File: config.mk
export PLATFORM = asap7
export DESIGN_NAME = bounded_updown_counter_flat
export DESIGN_NICKNAME = d
export VERILOG_FILES = /design/src/rtl/bounded_updown_counter_pkg.sv /design/src/rtl/bounded_updown_counter_if.sv /design/src/rtl/bounded_updown_counter_step_calc.sv /design/src/rtl/bounded_updown_counter.sv /design/src/flat_wrapper.sv
export SDC_FILE = /design/constraint.sdc
export NUM_CORES = 1
export LEC_CHECK = 0
export BUFFER_PORTS_ARGS = -buffer_cell BUFx2_ASAP7_75t_R
export CAP_MARGIN = 15
export CORE_AREA = 0.8 0.8 15.2 15.4
export CORNER = TC
export DETAILED_ROUTE_END_ITERATION = 10
export DIE_AREA = 0 0 16 16.2
export PLACE_DENSITY = 0.62
export RECOVER_POWER = 25
export SETUP_SLACK_MARGIN = 5.0
export SLEW_MARGIN = 40
export SYNTH_ARGS = -nofsm -noshare
export SYNTH_HDL_FRONTEND = slang
export SYNTH_SLANG_ARGS = --single-unit
File: constraint.sdc
# times in ps, capacitances in fF
create_clock -name clk -period 660 [get_ports clk]
set_input_delay 33 -clock clk [delete_from_list [all_inputs] [get_ports clk]]
set_output_delay 33 -clock clk [all_outputs]
set_load 3 [all_outputs]
File: src/rtl/bounded_updown_counter_pkg.sv
// Shared types and helpers for the bounded up/down counter.
// The clamp helper works on a fixed wide vector; callers zero-extend and truncate.
package bounded_counter_pkg;

    typedef enum logic {
        MODE_WRAP = 1'b0,
        MODE_SAT  = 1'b1
    } counter_mode_e;

    localparam int CLAMP_W = 32;

    function automatic logic [CLAMP_W-1:0] clamp_value(
        input logic [CLAMP_W-1:0] value,
        input logic [CLAMP_W-1:0] lo,
        input logic [CLAMP_W-1:0] hi
    );
        logic [CLAMP_W-1:0] result;
        if (value < lo) begin
            result = lo;
        end else if (value > hi) begin
            result = hi;
        end else begin
            result = value;
        end
        return result;
    endfunction

endpackage

File: src/rtl/bounded_updown_counter_if.sv
// Control, configuration and status bundle of the bounded up/down counter.
// master drives requests and reads status; slave is the counter itself.
interface bounded_updown_counter_if #(
    parameter int N      = 8,
    parameter int STEP_W = 4
);
    logic              cfgWrite;
    logic [N-1:0]      cfgMin;
    logic [N-1:0]      cfgMax;
    logic              cfgMode;
    logic              syncClear;
    logic              load;
    logic [N-1:0]      loadValue;
    logic              enable;
    logic              upCount;
    logic [STEP_W-1:0] step;
    logic [N-1:0]      counterValue;
    logic              maxTick;
    logic              minTick;
    logic              boundTick;
    logic              cfgError;

    modport master (
        output cfgWrite, cfgMin, cfgMax, cfgMode,
        output syncClear, load, loadValue,
        output enable, upCount, step,
        input  counterValue, maxTick, minTick, boundTick, cfgError
    );

    modport slave (
        input  cfgWrite, cfgMin, cfgMax, cfgMode,
        input  syncClear, load, loadValue,
        input  enable, upCount, step,
        output counterValue, maxTick, minTick, boundTick, cfgError
    );

endinterface

File: src/rtl/bounded_updown_counter_step_calc.sv
// Combinational next-count and bound-event logic for one enabled count step.
// All arithmetic is N+1 bits wide so sums and differences never overflow.
module bounded_step_calc
    import bounded_counter_pkg::*;
#(
    parameter int N      = 8,
    parameter int STEP_W = 4
) (
    input  logic [N-1:0]      value,
    input  logic [N-1:0]      cur_min,
    input  logic [N-1:0]      cur_max,
    input  counter_mode_e     mode,
    input  logic              up,
    input  logic [STEP_W-1:0] step,
    output logic [N-1:0]      next_value,
    output logic              bound_event
);

    localparam logic [N:0] ONE = (N+1)'(1);

    logic [N:0] value_ext;
    logic [N:0] min_ext;
    logic [N:0] max_ext;
    logic [N:0] step_ext;
    logic [N:0] range;
    logic [N:0] sum;
    logic [N:0] floor_val;
    logic       step_exceeds_range;

    assign value_ext          = {1'b0, value};
    assign min_ext            = {1'b0, cur_min};
    assign max_ext            = {1'b0, cur_max};
    assign step_ext           = {{(N+1-STEP_W){1'b0}}, step};
    assign range              = max_ext - min_ext;
    assign sum                = value_ext + step_ext;
    // value - step >= min is evaluated as value >= min + step to stay unsigned
    assign floor_val          = min_ext + step_ext;
    assign step_exceeds_range = step_ext > range;

    always_comb begin
        next_value  = value;
        bound_event = 1'b0;
        if (step_ext == '0) begin
            next_value  = value;
            bound_event = 1'b0;
        end else if (up) begin
            if (sum <= max_ext) begin
                next_value = N'(sum);
            end else begin
                bound_event = 1'b1;
                if (mode == MODE_SAT) begin
                    next_value = cur_max;
                end else if (step_exceeds_range) begin
                    next_value = cur_min;
                end else begin
                    next_value = N'(min_ext + (sum - max_ext - ONE));
                end
            end
        end else begin
            if (value_ext >= floor_val) begin
                next_value = N'(value_ext - step_ext);
            end else begin
                bound_event = 1'b1;
                if (mode == MODE_SAT) begin
                    next_value = cur_min;
                end else if (step_exceeds_range) begin
                    next_value = cur_max;
                end else begin
                    next_value = N'(max_ext - (floor_val - value_ext - ONE));
                end
            end
        end
    end

endmodule

File: src/rtl/bounded_updown_counter.sv
// Bounded up/down counter: range/mode registers, request priority mux and config validation.
// Priority per cycle is cfgWrite > syncClear > load > enable; only the winner acts.
module bounded_updown_counter
    import bounded_counter_pkg::*;
#(
    parameter int N      = 8,
    parameter int STEP_W = 4
) (
    input  logic                      clk,
    input  logic                      reset,
    bounded_updown_counter_if.slave   bus
);

    logic [N-1:0]  count_q;
    logic [N-1:0]  count_d;
    logic [N-1:0]  cur_min_q;
    logic [N-1:0]  cur_min_d;
    logic [N-1:0]  cur_max_q;
    logic [N-1:0]  cur_max_d;
    counter_mode_e cur_mode_q;
    counter_mode_e cur_mode_d;
    logic          bound_tick_q;
    logic          bound_tick_d;
    logic          cfg_error_q;
    logic          cfg_error_d;

    logic [N-1:0]  step_next;
    logic          step_bound;
    logic [N-1:0]  load_clamped;
    logic          cfg_valid;

    bounded_step_calc #(
        .N      (N),
        .STEP_W (STEP_W)
    ) u_step_calc (
        .value       (count_q),
        .cur_min     (cur_min_q),
        .cur_max     (cur_max_q),
        .mode        (cur_mode_q),
        .up          (bus.upCount),
        .step        (bus.step),
        .next_value  (step_next),
        .bound_event (step_bound)
    );

    assign load_clamped = N'(clamp_value(CLAMP_W'(bus.loadValue),
                                         CLAMP_W'(cur_min_q),
                                         CLAMP_W'(cur_max_q)));
    assign cfg_valid    = bus.cfgMin <= bus.cfgMax;

    always_comb begin
        count_d      = count_q;
        cur_min_d    = cur_min_q;
        cur_max_d    = cur_max_q;
        cur_mode_d   = cur_mode_q;
        bound_tick_d = 1'b0;
        cfg_error_d  = 1'b0;
        if (bus.cfgWrite) begin
            // a rejected write still consumes the cycle
            if (cfg_valid) begin
                cur_min_d  = bus.cfgMin;
                cur_max_d  = bus.cfgMax;
                cur_mode_d = counter_mode_e'(bus.cfgMode);
                count_d    = bus.cfgMin;
            end else begin
                cfg_error_d = 1'b1;
            end
        end else if (bus.syncClear) begin
            count_d = cur_min_q;
        end else if (bus.load) begin
            count_d = load_clamped;
        end else if (bus.enable) begin
            count_d      = step_next;
            bound_tick_d = step_bound;
        end
    end

    always_ff @(posedge clk or negedge reset) begin
        if (!reset) begin
            count_q      <= '0;
            cur_min_q    <= '0;
            cur_max_q    <= '1;
            cur_mode_q   <= MODE_WRAP;
            bound_tick_q <= 1'b0;
            cfg_error_q  <= 1'b0;
        end else begin
            count_q      <= count_d;
            cur_min_q    <= cur_min_d;
            cur_max_q    <= cur_max_d;
            cur_mode_q   <= cur_mode_d;
            bound_tick_q <= bound_tick_d;
            cfg_error_q  <= cfg_error_d;
        end
    end

    assign bus.counterValue = count_q;
    assign bus.maxTick      = count_q == cur_max_q;
    assign bus.minTick      = count_q == cur_min_q;
    assign bus.boundTick    = bound_tick_q;
    assign bus.cfgError     = cfg_error_q;

endmodule

File: src/flat_wrapper.sv
// flat-port wrapper written by rule: the top's interface ports become plain ports
module bounded_updown_counter_flat import bounded_counter_pkg::*;
#(
    parameter int N      = 8,
    parameter int STEP_W = 4
)
  (clk, reset, bus_cfgWrite, bus_cfgMin, bus_cfgMax, bus_cfgMode, bus_syncClear, bus_load, bus_loadValue, bus_enable, bus_upCount, bus_step, bus_counterValue, bus_maxTick, bus_minTick, bus_boundTick, bus_cfgError);
  bounded_updown_counter_if #(.N(N), .STEP_W(STEP_W)) bus_i ();
  input  logic clk;
  input  logic reset;
  input wire logic [$bits(bus_i.cfgWrite)-1:0] bus_cfgWrite;
  input wire logic [$bits(bus_i.cfgMin)-1:0] bus_cfgMin;
  input wire logic [$bits(bus_i.cfgMax)-1:0] bus_cfgMax;
  input wire logic [$bits(bus_i.cfgMode)-1:0] bus_cfgMode;
  input wire logic [$bits(bus_i.syncClear)-1:0] bus_syncClear;
  input wire logic [$bits(bus_i.load)-1:0] bus_load;
  input wire logic [$bits(bus_i.loadValue)-1:0] bus_loadValue;
  input wire logic [$bits(bus_i.enable)-1:0] bus_enable;
  input wire logic [$bits(bus_i.upCount)-1:0] bus_upCount;
  input wire logic [$bits(bus_i.step)-1:0] bus_step;
  output wire logic [$bits(bus_i.counterValue)-1:0] bus_counterValue;
  output wire logic [$bits(bus_i.maxTick)-1:0] bus_maxTick;
  output wire logic [$bits(bus_i.minTick)-1:0] bus_minTick;
  output wire logic [$bits(bus_i.boundTick)-1:0] bus_boundTick;
  output wire logic [$bits(bus_i.cfgError)-1:0] bus_cfgError;
  assign bus_i.cfgWrite = bus_cfgWrite;
  assign bus_i.cfgMin = bus_cfgMin;
  assign bus_i.cfgMax = bus_cfgMax;
  assign bus_i.cfgMode = bus_cfgMode;
  assign bus_i.syncClear = bus_syncClear;
  assign bus_i.load = bus_load;
  assign bus_i.loadValue = bus_loadValue;
  assign bus_i.enable = bus_enable;
  assign bus_i.upCount = bus_upCount;
  assign bus_i.step = bus_step;
  assign bus_counterValue = bus_i.counterValue;
  assign bus_maxTick = bus_i.maxTick;
  assign bus_minTick = bus_i.minTick;
  assign bus_boundTick = bus_i.boundTick;
  assign bus_cfgError = bus_i.cfgError;
  bounded_updown_counter #(.N(N), .STEP_W(STEP_W)) u_core (.clk(clk), .reset(reset), .bus(bus_i));
endmodule
==> results of run 1 <==
[worst max-delay path, stage by stage, from the launching register on]
cell	delay [ps]
DFFASRHQNx1	79
INVx5	14
NAND2x2	10
FAx1	44
XNOR2x2	41
XNOR2x2	39
FAx1	66
INVx1	21
FAx1	31
BUFx3	32
OA21x2	24
OA211x2	41
OR5x1	45
OA211x2	37
OR3x1	27
OA211x2	37
AO221x1	30
AO21x2	24
[cells by family after synthesis]
| family | Yosys count |
|---|---|
| adders and majority gates | 41 |
| buffers and inverters | 119 |
| DFF | 27 |
| xor gates and xnor gates | 60 |
| and+or+nand+nor | 189 |
| AOI/OAI and AO/OA | 230 |
| other | 1 |
[placed cells by master, fill, tap and decap left out, types with 8 or more instances in the layout]
cell         Yosys  routed
OR3x1           23      23
NOR2x1          31      31
OA211x2         40      40
FAx1            24      24
OA22x2           9       9
AO221x1         16      16
DFFASRHQNx1     27      27
AO21x1          55      54
OA31x2           8       8
BUFx2           40      55
XOR2x2          16      16
MAJx2           17      17
OA21x2          32      32
INVx1           66      66
NAND2x1         33      31
AND2x2          30      30
TIEHIx1          1      27
AND3x1          21      21
XNOR2x2         44      44
OR2x2           17      17
BUFx3            4      51
AO31x2          10      10
OAI21x1         11      11
OR4x1           10      10
[timing repair]
item                                    CTS  global route
cloned                                    0             0
setup buffers                             5             6
endpoints found under the setup margin    3             2
hold endpoints to repair                 16             0
pin swaps                                 3             6
hold buffers                              7             0
[layout make-up]
| type | count | area (sq um) | area share, % |
|---|---|---|---|
| Inverter | 73 | 3.37 | 3.72 |
| Timing Repair Buffer | 106 | 8.54 | 9.43 |
| Tie cell | 27 | 1.18 | 1.30 |
| Multi-Input combinational cell | 520 | 63.8 | 70.4 |
| Clock buffer | 4 | 0.379 | 0.418 |
| Sequential cell | 27 | 10.2 | 11.3 |
| Tap cell | 108 | 3.15 | 3.47 |
[state kept, by name (all words and copies together), names as in the netlist]
| name | flops |
|---|---|
| u_core.bus.counterValue | 8 |
| u_core.cur_mode_q | 1 |
| u_core.bus.boundTick | 1 |
| u_core.cur_max_q | 8 |
| u_core.bus.cfgError | 1 |
| u_core.cur_min_q | 8 |
[power groups by stage]
stage	clock (mW)	sequential [mW]	combinational [mW]
2_1_floorplan	0	0.0651	0.554
3_3_place_gp	0	0.0737	0.635
3_5_place_dp	0	0.0740	0.640
4_1_cts	0.0263	0.0726	0.651
5_1_grt	0.0273	0.0734	0.686
6_report	0.0260	0.0723	0.663
[path summary, 6_finish.rpt]
check	cells past startpoint	from	slack (ps)	to
max	17	u_core.bus.counterValue[0]$_DFFE_PN0P_	17	u_core.bus.counterValue[5]$_DFFE_PN0P_
min	3	bus_cfgMin[1]	3	u_core.bus.counterValue[1]$_DFFE_PN0P_
max reg2reg	17	u_core.bus.counterValue[0]$_DFFE_PN0P_	17	u_core.bus.counterValue[5]$_DFFE_PN0P_
min reg2reg	1	u_core.bus.counterValue[3]$_DFFE_PN0P_	61	u_core.bus.counterValue[3]$_DFFE_PN0P_
max in group asynchronous	2	reset	572	u_core.cur_max_q[1]$_DFFE_PN1P_
min in group asynchronous	2	reset	4	u_core.bus.cfgError$_DFF_PN0_
[stage by stage]
stage	utilization, %	cell area (sq um)	setup TNS [ps]
after floorplan	-	82.3	-32.5
after global placement	42.4	88.8	-9.60
after detailed placement	42.4	88.8	-23.3
after CTS	43.0	90.1	0
after global routing	43.3	90.6	0
final	43.3	90.6	0
[routing by layer]
| layer | up-vias | global-route usage [%] | wire [um] |
|---|---|---|---|
| M4 | 36 | 2.43 | 270 |
| M2 | 3944 | 24.2 | 836 |
| M7 | - | 0 | 0 |
| M5 | 0 | 1.26 | 34 |
| M3 | 541 | 22.2 | 1140 |
| M1 | 2516 | - | - |
| M6 | 0 | 0 | 0 |
==> summary.md, run 1 <==
| Metric | Value |
|---|---|
| Sw Share | `roughly 47%` |
| TritonCTS clock tree | `built` |
| # clock sinks | `27` |
| IO Pins | `48` |
| Flop pwr share | `a little under a tenth` |
| Clock latency on the worst-skew pair | `57 ps` |
| HP Class | `input port to flop` |
| Max-Cap Viols | `0` |
| Antenna-violating nets left | `0` |
| Worst Setup Start Kind | `flop` |
| Initial Util | `about two fifths` |
| Seq cells post-synth | `27` |
| Worst relative slew slack | `46.7%` |
| Row cnt | `54` |
| Synth Instances | `about 670` |
| Internal | `405 uW` |
| First-pass iteration count of the detailed router | `4` |
| Syn Area/Cell | `0.121 sq um` |
| Hold slack | `approximately 3.4 ps` |
| Die X | `16 um` |
| CTS resizes | `0` |
| Largest family of logic cells by synthesized area | `compound AO/OA/AOI/OAI gates` |
| P&R area growth vs syn | `12.0%` |
| Die height | `16.2 um` |
| Worst vdd ir | `1770 uV` |
| GP Congestion | `0.603` |
| Simple-gate portion of the synthesized area | `21.7%` |
| Top post-synthesis cells by area | `DFFASRHQNx1 13%, XNOR2x2 8.7%, FAx1 6.1%, AO21x1 5.9%, OA211x2 5.8%` |
| Commonest cells in the netlist | `66 x INVx1, 55 x AO21x1, 44 x XNOR2x2, 40 x BUFx2, 40 x OA211x2` |
| Vias | `7037` |
| Post-synthesis cell type count | `46` |
| Post-synthesis xor/xnor area fraction | `about an eighth` |
| Share of cells above drive strength 1 | `between 40% and 50%` |
| DR iter-0 viols | `202` |
| Minimum clock period after layout | `643 ps` |
| Logic pwr share | `87.1%` |
| Clock Root Buffer | `BUFx4` |
| Non-Filler Instances | `865` |
| Seq/Total Area, Yosys | `roughly 13%` |
| Synth area leader | `DFFASRHQNx1` |
| Pwr dens | `8400 nW/um^2` |
| Sw Pwr | `between 300 and 400 uW` |
| Slew of the pin with the lowest slew margin | `171 ps` |
| Number of global-route vias before repair | `~6400` |
| WP data required | `716 ps` |
| Critical path fanouts, max | `4` |
| Inst Count DP | `roughly 840` |
| WP data arrival | `699 ps` |
| GRT Total Usage | `10.4%` |
| Critical setup path kind | `flop to flop` |
| Overflow after GRT | `0` |
| WL per Instance | `2.64 um` |
| Input/output buffers | `47` |
| DRC errors left | `0` |
| Synth top area share | `12.6%` |
| RSZ-0062 raised after global routing | `no` |
| Worst-path clk slew | `32 ps` |
| Ys flop type | `DFFASRHQNx1` |
| DR vias/cell | `8.14` |
| Tcrit/Tclk final | `between 90% and 100%` |
| DP HPWL | `approximately 1800 um` |
| Largest net degree at the start of global routing | `28` |
| Max Clk Rate | `1.55 GHz` |
| ANT cells | `0` |
| Core ar. | `209 sq um` |
| Final hold violations | `0` |
| YS warnings | `1` |
| Fin worst setup slack | `16.6 ps` |
| Clk pwr share | `3.4%` |
| Deepest clock path buffer count | `2` |
| Async SR Flop Fraction | `100%` |
| H-tree depth | `1` |
| Adder-cell share of the synthesized area | `8.81%` |
| Post-Place Worst Slack | `-21.0 ps` |
| Post-Syn Area | `80.9 sq um` |
| Final count of negative-setup-slack endpoints | `0` |
| DRT Wirelength | `2280 um` |
| CTS Buf Count | `3` |
| Top-count cell post-synth | `INVx1` |
| Status | `finished, final reports clean` |
| CP Capture Type | `flop` |
| # nets final | `818` |
| Overall power | `around 760 uW` |
| Clock Skews | `between 4 and 5 ps` |
| Fill cells | `approximately 1100` |
| Die area | `259 sq um` |
| Slew Limit Fails | `0` |
| Post-synthesis compound-gate area fraction | `a little over a third` |
| Static leakage | `61.7 nW` |
| Global-route wire length before repair | `3460 um` |
Note: power is estimated with default switching activity, not from simulation.
==> inputs of run 2 (changes only) <==
- BUFFER_PORTS_ARGS: -buffer_cell BUFx2_ASAP7_75t_R -> -buffer_cell BUFx3_ASAP7_75t_R
==> summary.md, run 2 (synthesized netlist as in run 1, its figures left out) <==
| Metric | Value |
|---|---|
| Final count of negative-setup-slack endpoints | `0 (unchanged)` |
| WL per Instance | `2.69 um (+2.1%)` |
| Non-Filler Instances | `861 (-0.46%)` |
| Final hold violations | `0 (unchanged)` |
| GRT Total Usage | `10.6% (+0.19 points)` |
| Row cnt | `54 (unchanged)` |
| Die height | `16.2 um (unchanged)` |
| Deepest clock path buffer count | `2 (unchanged)` |
| Post-Place Worst Slack | `10.6 ps (+31.7 ps)` |
| Status | `finished, final reports clean` |
| DP HPWL | `1840 um (+1.1%)` |
| Vias | `7145 (+1.5%)` |
| Worst-path clk slew | `32 ps (about the same)` |
| TritonCTS clock tree | `built` |
| Die area | `259 sq um (unchanged)` |
| Hold slack | `1.88 ps (-1.48 ps)` |
| Critical path fanouts, max | `4 (unchanged)` |
| Worst relative slew slack | `44.2% (-2.5 points)` |
| H-tree depth | `1 (unchanged)` |
| Static leakage | `62.8 nW (+1.8%)` |
| Slew Limit Fails | `0 (unchanged)` |
| Fin worst setup slack | `18.3 ps (+1.74 ps)` |
| Critical setup path kind | `flop to flop` |
| Fin area | `90.9 sq um (+0.29%)` |
| Post-route core utilization | `43.4% (+0.13 points)` |
| Overall power | `762 uW (about the same)` |
| Worst Setup Start Kind | `flop` |
| Most frequent cells in the layout | `89 x BUFx3, 66 x INVx1, 54 x AO21x1` |
| Clock latency on the worst-skew pair | `58 ps (about the same)` |
| P&R area growth vs syn | `12.3%` |
| CTS Buf Count | `3 (unchanged)` |
| Largest net degree at the start of global routing | `27 (-3.6%)` |
| Global-route wire length before repair | `3470 um (+0.40%)` |
| Pwr dens | `8380 nW/um^2 (-0.20%)` |
| Max Clk Rate | `1.56 GHz (+0.27%)` |
| Tcrit/Tclk final | `97.2% (-0.26 points)` |
| Inst Count DP | `840 (-0.36%)` |
| Worst vdd ir | `1890 uV (+7.0%)` |
| HP Class | `input port to flop` |
| IO Pins | `48 (unchanged)` |
| Post-DP Area | `89.2 sq um (+0.48%)` |
| Initial Util | `38.6% (unchanged)` |
| CP Capture Type | `flop` |
| Commonest non-fill, non-tap cell in the layout | `BUFx3` |
| # clock sinks | `27 (unchanged)` |
| Clock Skews | `3.50 ps (-0.552 ps)` |
| Overflow after GRT | `0 (unchanged)` |
| DRC errors left | `0 (unchanged)` |
| Minimum clock period after layout | `642 ps (-1.74 ps)` |
| Die X | `16 um (unchanged)` |
| WP data required | `716 ps (about the same)` |
| Clock Root Buffer | `BUFx4` |
| GP Congestion | `0.595 (-1.2%)` |
| Input/output buffers | `47 (unchanged)` |
| # nets final | `814 (-0.49%)` |
| ANT cells | `0 (unchanged)` |
| DR iter-0 viols | `218 (+7.9%)` |
| Core ar. | `209 sq um (unchanged)` |
| Share of cells above drive strength 1 | `46.9% (-0.28 points)` |
| Slew of the pin with the lowest slew margin | `179 ps (+8.06 ps)` |
| Number of global-route vias before repair | `6333 (-1.3%)` |
| WP data arrival | `697 ps (-2 ps)` |
| DRT Wirelength | `2320 um (+1.6%)` |
| Antenna-violating nets left | `0 (unchanged)` |
| Max-Cap Viols | `0 (unchanged)` |
| RSZ-0062 raised after global routing | `yes` |
| DR vias/cell | `8.30 (+2.0%)` |
| First-pass iteration count of the detailed router | `4 (unchanged)` |
| Setup total negative slack | `0 ps (unchanged)` |
[run 2: cell count changes in the layout (fill, tap and decap cells not counted)]
cell / previous run / this run
BUFx3: 51 / 89
BUFx2: 55 / 13
[run 2: worst paths after layout]
| check | start | endpoint | slack, ps | cells after the start |
|---|---|---|---|---|
| worst max register to register | u_core.bus.counterValue[0]$_DFFE_PN0P_ | u_core.bus.counterValue[5]$_DFFE_PN0P_ | 18 | 17 |
| min in group asynchronous | reset | u_core.cur_min_q[4]$_DFFE_PN0P_ | 16 | 3 |
| worst max-delay path | u_core.bus.counterValue[0]$_DFFE_PN0P_ | u_core.bus.counterValue[5]$_DFFE_PN0P_ | 18 | 17 |
| max in group asynchronous | reset | u_core.bus.counterValue[5]$_DFFE_PN0P_ | 570 | 4 |
| worst min register to register | u_core.cur_min_q[0]$_DFFE_PN0P_ | u_core.cur_min_q[0]$_DFFE_PN0P_ | 90 | 2 |
| worst min-delay path | bus_cfgMax[5] | u_core.cur_max_q[5]$_DFFE_PN1P_ | 2 | 3 |
[run 2: cell type report]
cell class              count  area [sq um]
fillers                  1083           119
multi-input cells         520          63.8
flip-flops and latches     27          10.2
repair buffers            102          8.81
inverters                  73          3.37
well taps                 108          3.15
tie cells                  27          1.18
clock buffers               4         0.379
[run 2: critical path: stages (launching register included)]
cell and delay, ps:
DFFASRHQNx1 80, INVx5 15, NAND2x2 10, FAx1 41, XNOR2x2 40, XNOR2x2 40
FAx1 67, INVx1 20, FAx1 30, BUFx3 31, OA21x2 24, OA211x2 40
OR5x1 44, OA211x2 37, OR3x1 27, OA211x2 37, AO221x1 30, AO21x2 24
[run 2: per-layer routing]
layer	part of all wire, %	vias to the layer above	wire [um]	global-route usage, %
M6	0	0	0	0
M2	36	3991	844	25.5
M7	0	-	0	0
M1	-	2509	-	-
M4	13	54	295	2.16
M5	2.0	2	47	1.92
M3	49	589	1130	21.7
[run 2: what timing repair did]
| action | 4_1_cts | 5_1_grt |
|---|---|---|
| resized for setup | 0 | 0 |
| endpoints found under the setup margin | 0 | 2 |
| hold buffers | 11 | 0 |
| endpoints found under the hold margin | 36 | 0 |
| setup buffers | 0 | 6 |
[run 2: where the power goes]
part	total [mW]	switching (mW)	internal, mW	leakage, nW
clock network	0.0271	0.0172	0.00986	0.426
registers	0.0708	0.0176	0.0532	4.75
logic	0.664	0.323	0.341	57.6
total	0.762	0.358	0.404	62.8
==> inputs of run 3 (changes only) <==
- CORE_AREA: 0.8 0.8 15.2 15.4 -> 0.8 0.8 18 13.1
- DIE_AREA: 0 0 16 16.2 -> 0 0 18.8 13.9
==> summary.md, run 3 (synthesized netlist as in run 1, its figures left out) <==
| Metric | Value |
|---|---|
| Status | `finished, final reports clean` |
| M3 wire length | `1090 um (-3.7%)` |
| CP max-delay cell | `DFFASRHQNx1` |
| # clock sinks | `27 (unchanged)` |
| Tcrit/Tclk final | `97.8% (+0.61 points)` |
| GRT Total Usage | `10.7% (+0.13 points)` |
| Max Clk Rate | `1.55 GHz (-0.63%)` |
| DRT Wirelength | `2360 um (+1.9%)` |
| Worst Setup Start Kind | `flop` |
| CTS Buf Count | `3 (unchanged)` |
| Antenna-violating nets left | `0 (unchanged)` |
| ANT cells | `0 (unchanged)` |
| Pwr dens | `8380 nW/um^2 (about the same)` |
| Fill cells | `1048 (-3.2%)` |
| Deepest clock path buffer count | `2 (unchanged)` |
| GP Congestion | `0.611 (+2.6%)` |
| FF+latch area | `10.2 sq um (unchanged)` |
| CP Capture Type | `flop` |
| Worst path cell trace | `INVx5 > NAND2x2 > FAx1 > BUFx3 > NOR2x1 > AO221x1 > AO21x2 > NAND2x2 > FAx1 > INVx1 > OR5x1 > OA211x2 > OR5x1 > OA211x2 > OR3x1 > OA211x2 > AO221x1 > AO21x2` |
| Multi-input gate area | `63.8 sq um (unchanged)` |
| P&R area growth vs syn | `12.4%` |
| Most frequent cells in the layout | `97 x BUFx3, 66 x INVx1, 54 x AO21x1` |
| Input/output buffers | `47 (unchanged)` |
| Final count of negative-setup-slack endpoints | `0 (unchanged)` |
| Slowest stage delay, CP | `80 ps (about the same)` |
| Die area | `261 sq um (+0.82%)` |
| Most used cell, CP | `OA211x2` |
| Initial Util | `38.8% (+0.15 points)` |
| Die X | `18.8 um (+18%)` |
| Critical path endpoint | `u_core.bus.counterValue[5]$_DFFE_PN0P_` |
| Largest net degree at the start of global routing | `27 (unchanged)` |
| Clock latency on the worst-skew pair | `58 ps (about the same)` |
| Slew of the pin with the lowest slew margin | `182 ps (+3.66 ps)` |
| Worst reg-to-reg path cell count | `18 (+1)` |
| Non-Filler Instances | `850 (-1.3%)` |
| Overflow after GRT | `0 (unchanged)` |
| Share of cells above drive strength 1 | `47.4% (+0.49 points)` |
| Max layer used | `M5` |
| Routed wl M4 | `291 um (-1.4%)` |
| Vias | `7270 (+1.7%)` |
| RR Endpoint | `u_core.bus.counterValue[5]$_DFFE_PN0P_` |
| DRT M2 WL | `959 um (+14%)` |
| # nets final | `821 (+0.86%)` |
| IO Pins | `48 (unchanged)` |
| Clock Root Buffer | `BUFx4` |
| WP data arrival | `700 ps (+3 ps)` |
| Number of global-route vias before repair | `6201 (-2.1%)` |
| WL per Instance | `2.78 um (+3.3%)` |
| H-tree depth | `1 (unchanged)` |
| Commonest non-fill, non-tap cell in the layout | `BUFx3` |
| DP HPWL | `1850 um (+0.41%)` |
| First-pass iteration count of the detailed router | `4 (unchanged)` |
| WP data required | `715 ps (about the same)` |
| DR vias/cell | `8.55 (+3.1%)` |
| Worst-path clk slew | `33 ps (about the same)` |
| TritonCTS clock tree | `built` |
| Slew Limit Fails | `0 (unchanged)` |
| Inst Count DP | `824 (-1.9%)` |
| CTS resizes | `0 (unchanged)` |
| FF-to-FF Start | `u_core.bus.counterValue[0]$_DFFE_PN0P_` |
| Final hold violations | `0 (unchanged)` |
| Reg2Reg Setup Slack | `14 ps (-4 ps)` |
| Die height | `13.9 um (-14%)` |
| Worst Setup SP | `u_core.bus.counterValue[0]$_DFFE_PN0P_` |
| Max-Cap Viols | `0 (unchanged)` |
| DRC errors left | `0 (unchanged)` |
| Critical setup path kind | `flop to flop` |
| Static leakage | `63.5 nW (+1.2%)` |
| DR iter-0 viols | `210 (-3.7%)` |
| Setup total negative slack | `0 ps (unchanged)` |
| Core ar. | `209 sq um (-0.38%)` |
| Row cnt | `45 (-17%)` |
| Critical path fanouts, max | `5 (+1)` |
| Worst relative slew slack | `43.0% (-1.1 points)` |
| Worst vdd ir | `2140 uV (+13%)` |
| Global-route wire length before repair | `3510 um (+0.92%)` |
| HP Class | `input port to flop` |
| Clock Skews | `5.04 ps (+1.54 ps)` |
| Minimum clock period after layout | `646 ps (+4.05 ps)` |
run 3: per-stage QoR:
stage / hold slack (ps) / area [sq um] / setup WS (ps) / power (mW) / utilization, %
2_1_floorplan: 6.33 / 82.3 / -32.5 / 0.619 / -
3_3_place_gp: 48.0 / 88.9 / 8.65 / 0.712 / 42.6
3_5_place_dp: 48.7 / 88.9 / 2.26 / 0.715 / 42.6
4_1_cts: 1.28 / 90.2 / 16.9 / 0.746 / 43.2
5_1_grt: 0.140 / 91.0 / -0.196 / 0.786 / 43.6
6_report: 1.98 / 91.0 / 14.3 / 0.762 / 43.6
run 3: area by class of cell:
type / instances / area share [%]
multi-input combinational: 520 / 70.1
sequential: 27 / 11.2
timing repair buffer: 109 / 10.4
inverter: 73 / 3.70
tap: 90 / 2.88
tie: 27 / 1.30
clock buffer: 4 / 0.417
run 3: worst min-delay path by stage:
| stage | cells past startpoint | startpoint | slack (ps) | to |
|---|---|---|---|---|
| after floorplan | 0 | reset | 6 | u_core.cur_max_q[0]$_DFFE_PN1P_ |
| after global placement | 1 | reset | 48 | u_core.cur_min_q[2]$_DFFE_PN0P_ |
| after detailed placement | 1 | reset | 49 | u_core.bus.boundTick$_DFF_PN0_ |
| after CTS | 3 | bus_cfgMin[3] | 1 | u_core.bus.counterValue[3]$_DFFE_PN0P_ |
| after global routing | 2 | bus_cfgMin[3] | 0.1 | u_core.cur_min_q[3]$_DFFE_PN0P_ |
| final | 3 | bus_cfgMin[3] | 2 | u_core.bus.counterValue[3]$_DFFE_PN0P_ |
run 3: per-layer routing:
metal / global-route usage, % / up-vias
M3: 20.2 / 612
M4: 2.62 / 53
M6: 0 / 0
M5: 0.520 / 0
M2: 28.7 / 4082
M1: - / 2523
M7: 0 / -
run 3: power by group:
part / internal (mW) / leakage [nW] / total, mW / switching [mW]
Combinational: 0.343 / 58.3 / 0.664 / 0.321
Sequential: 0.0532 / 4.75 / 0.0722 / 0.0191
Clock: 0.00984 / 0.426 / 0.0260 / 0.0161
run 3: repair_timing:
item / 4_1_cts / 5_1_grt
pin swaps: 4 / 7
setup buffers: 3 / 9
hold endpoints to repair: 30 / 0
endpoints found under the setup margin: 1 / 1
hold buffers: 10 / 0
run 3: worst max-delay path: cells and delay by family (launching register included):
kind	cells	cell delay (ps)
and+or+nand+nor	6	158
DFF	1	80
adders and majority gates	2	77
buffers and inverters	3	74
AOI/OAI and AO/OA	7	249
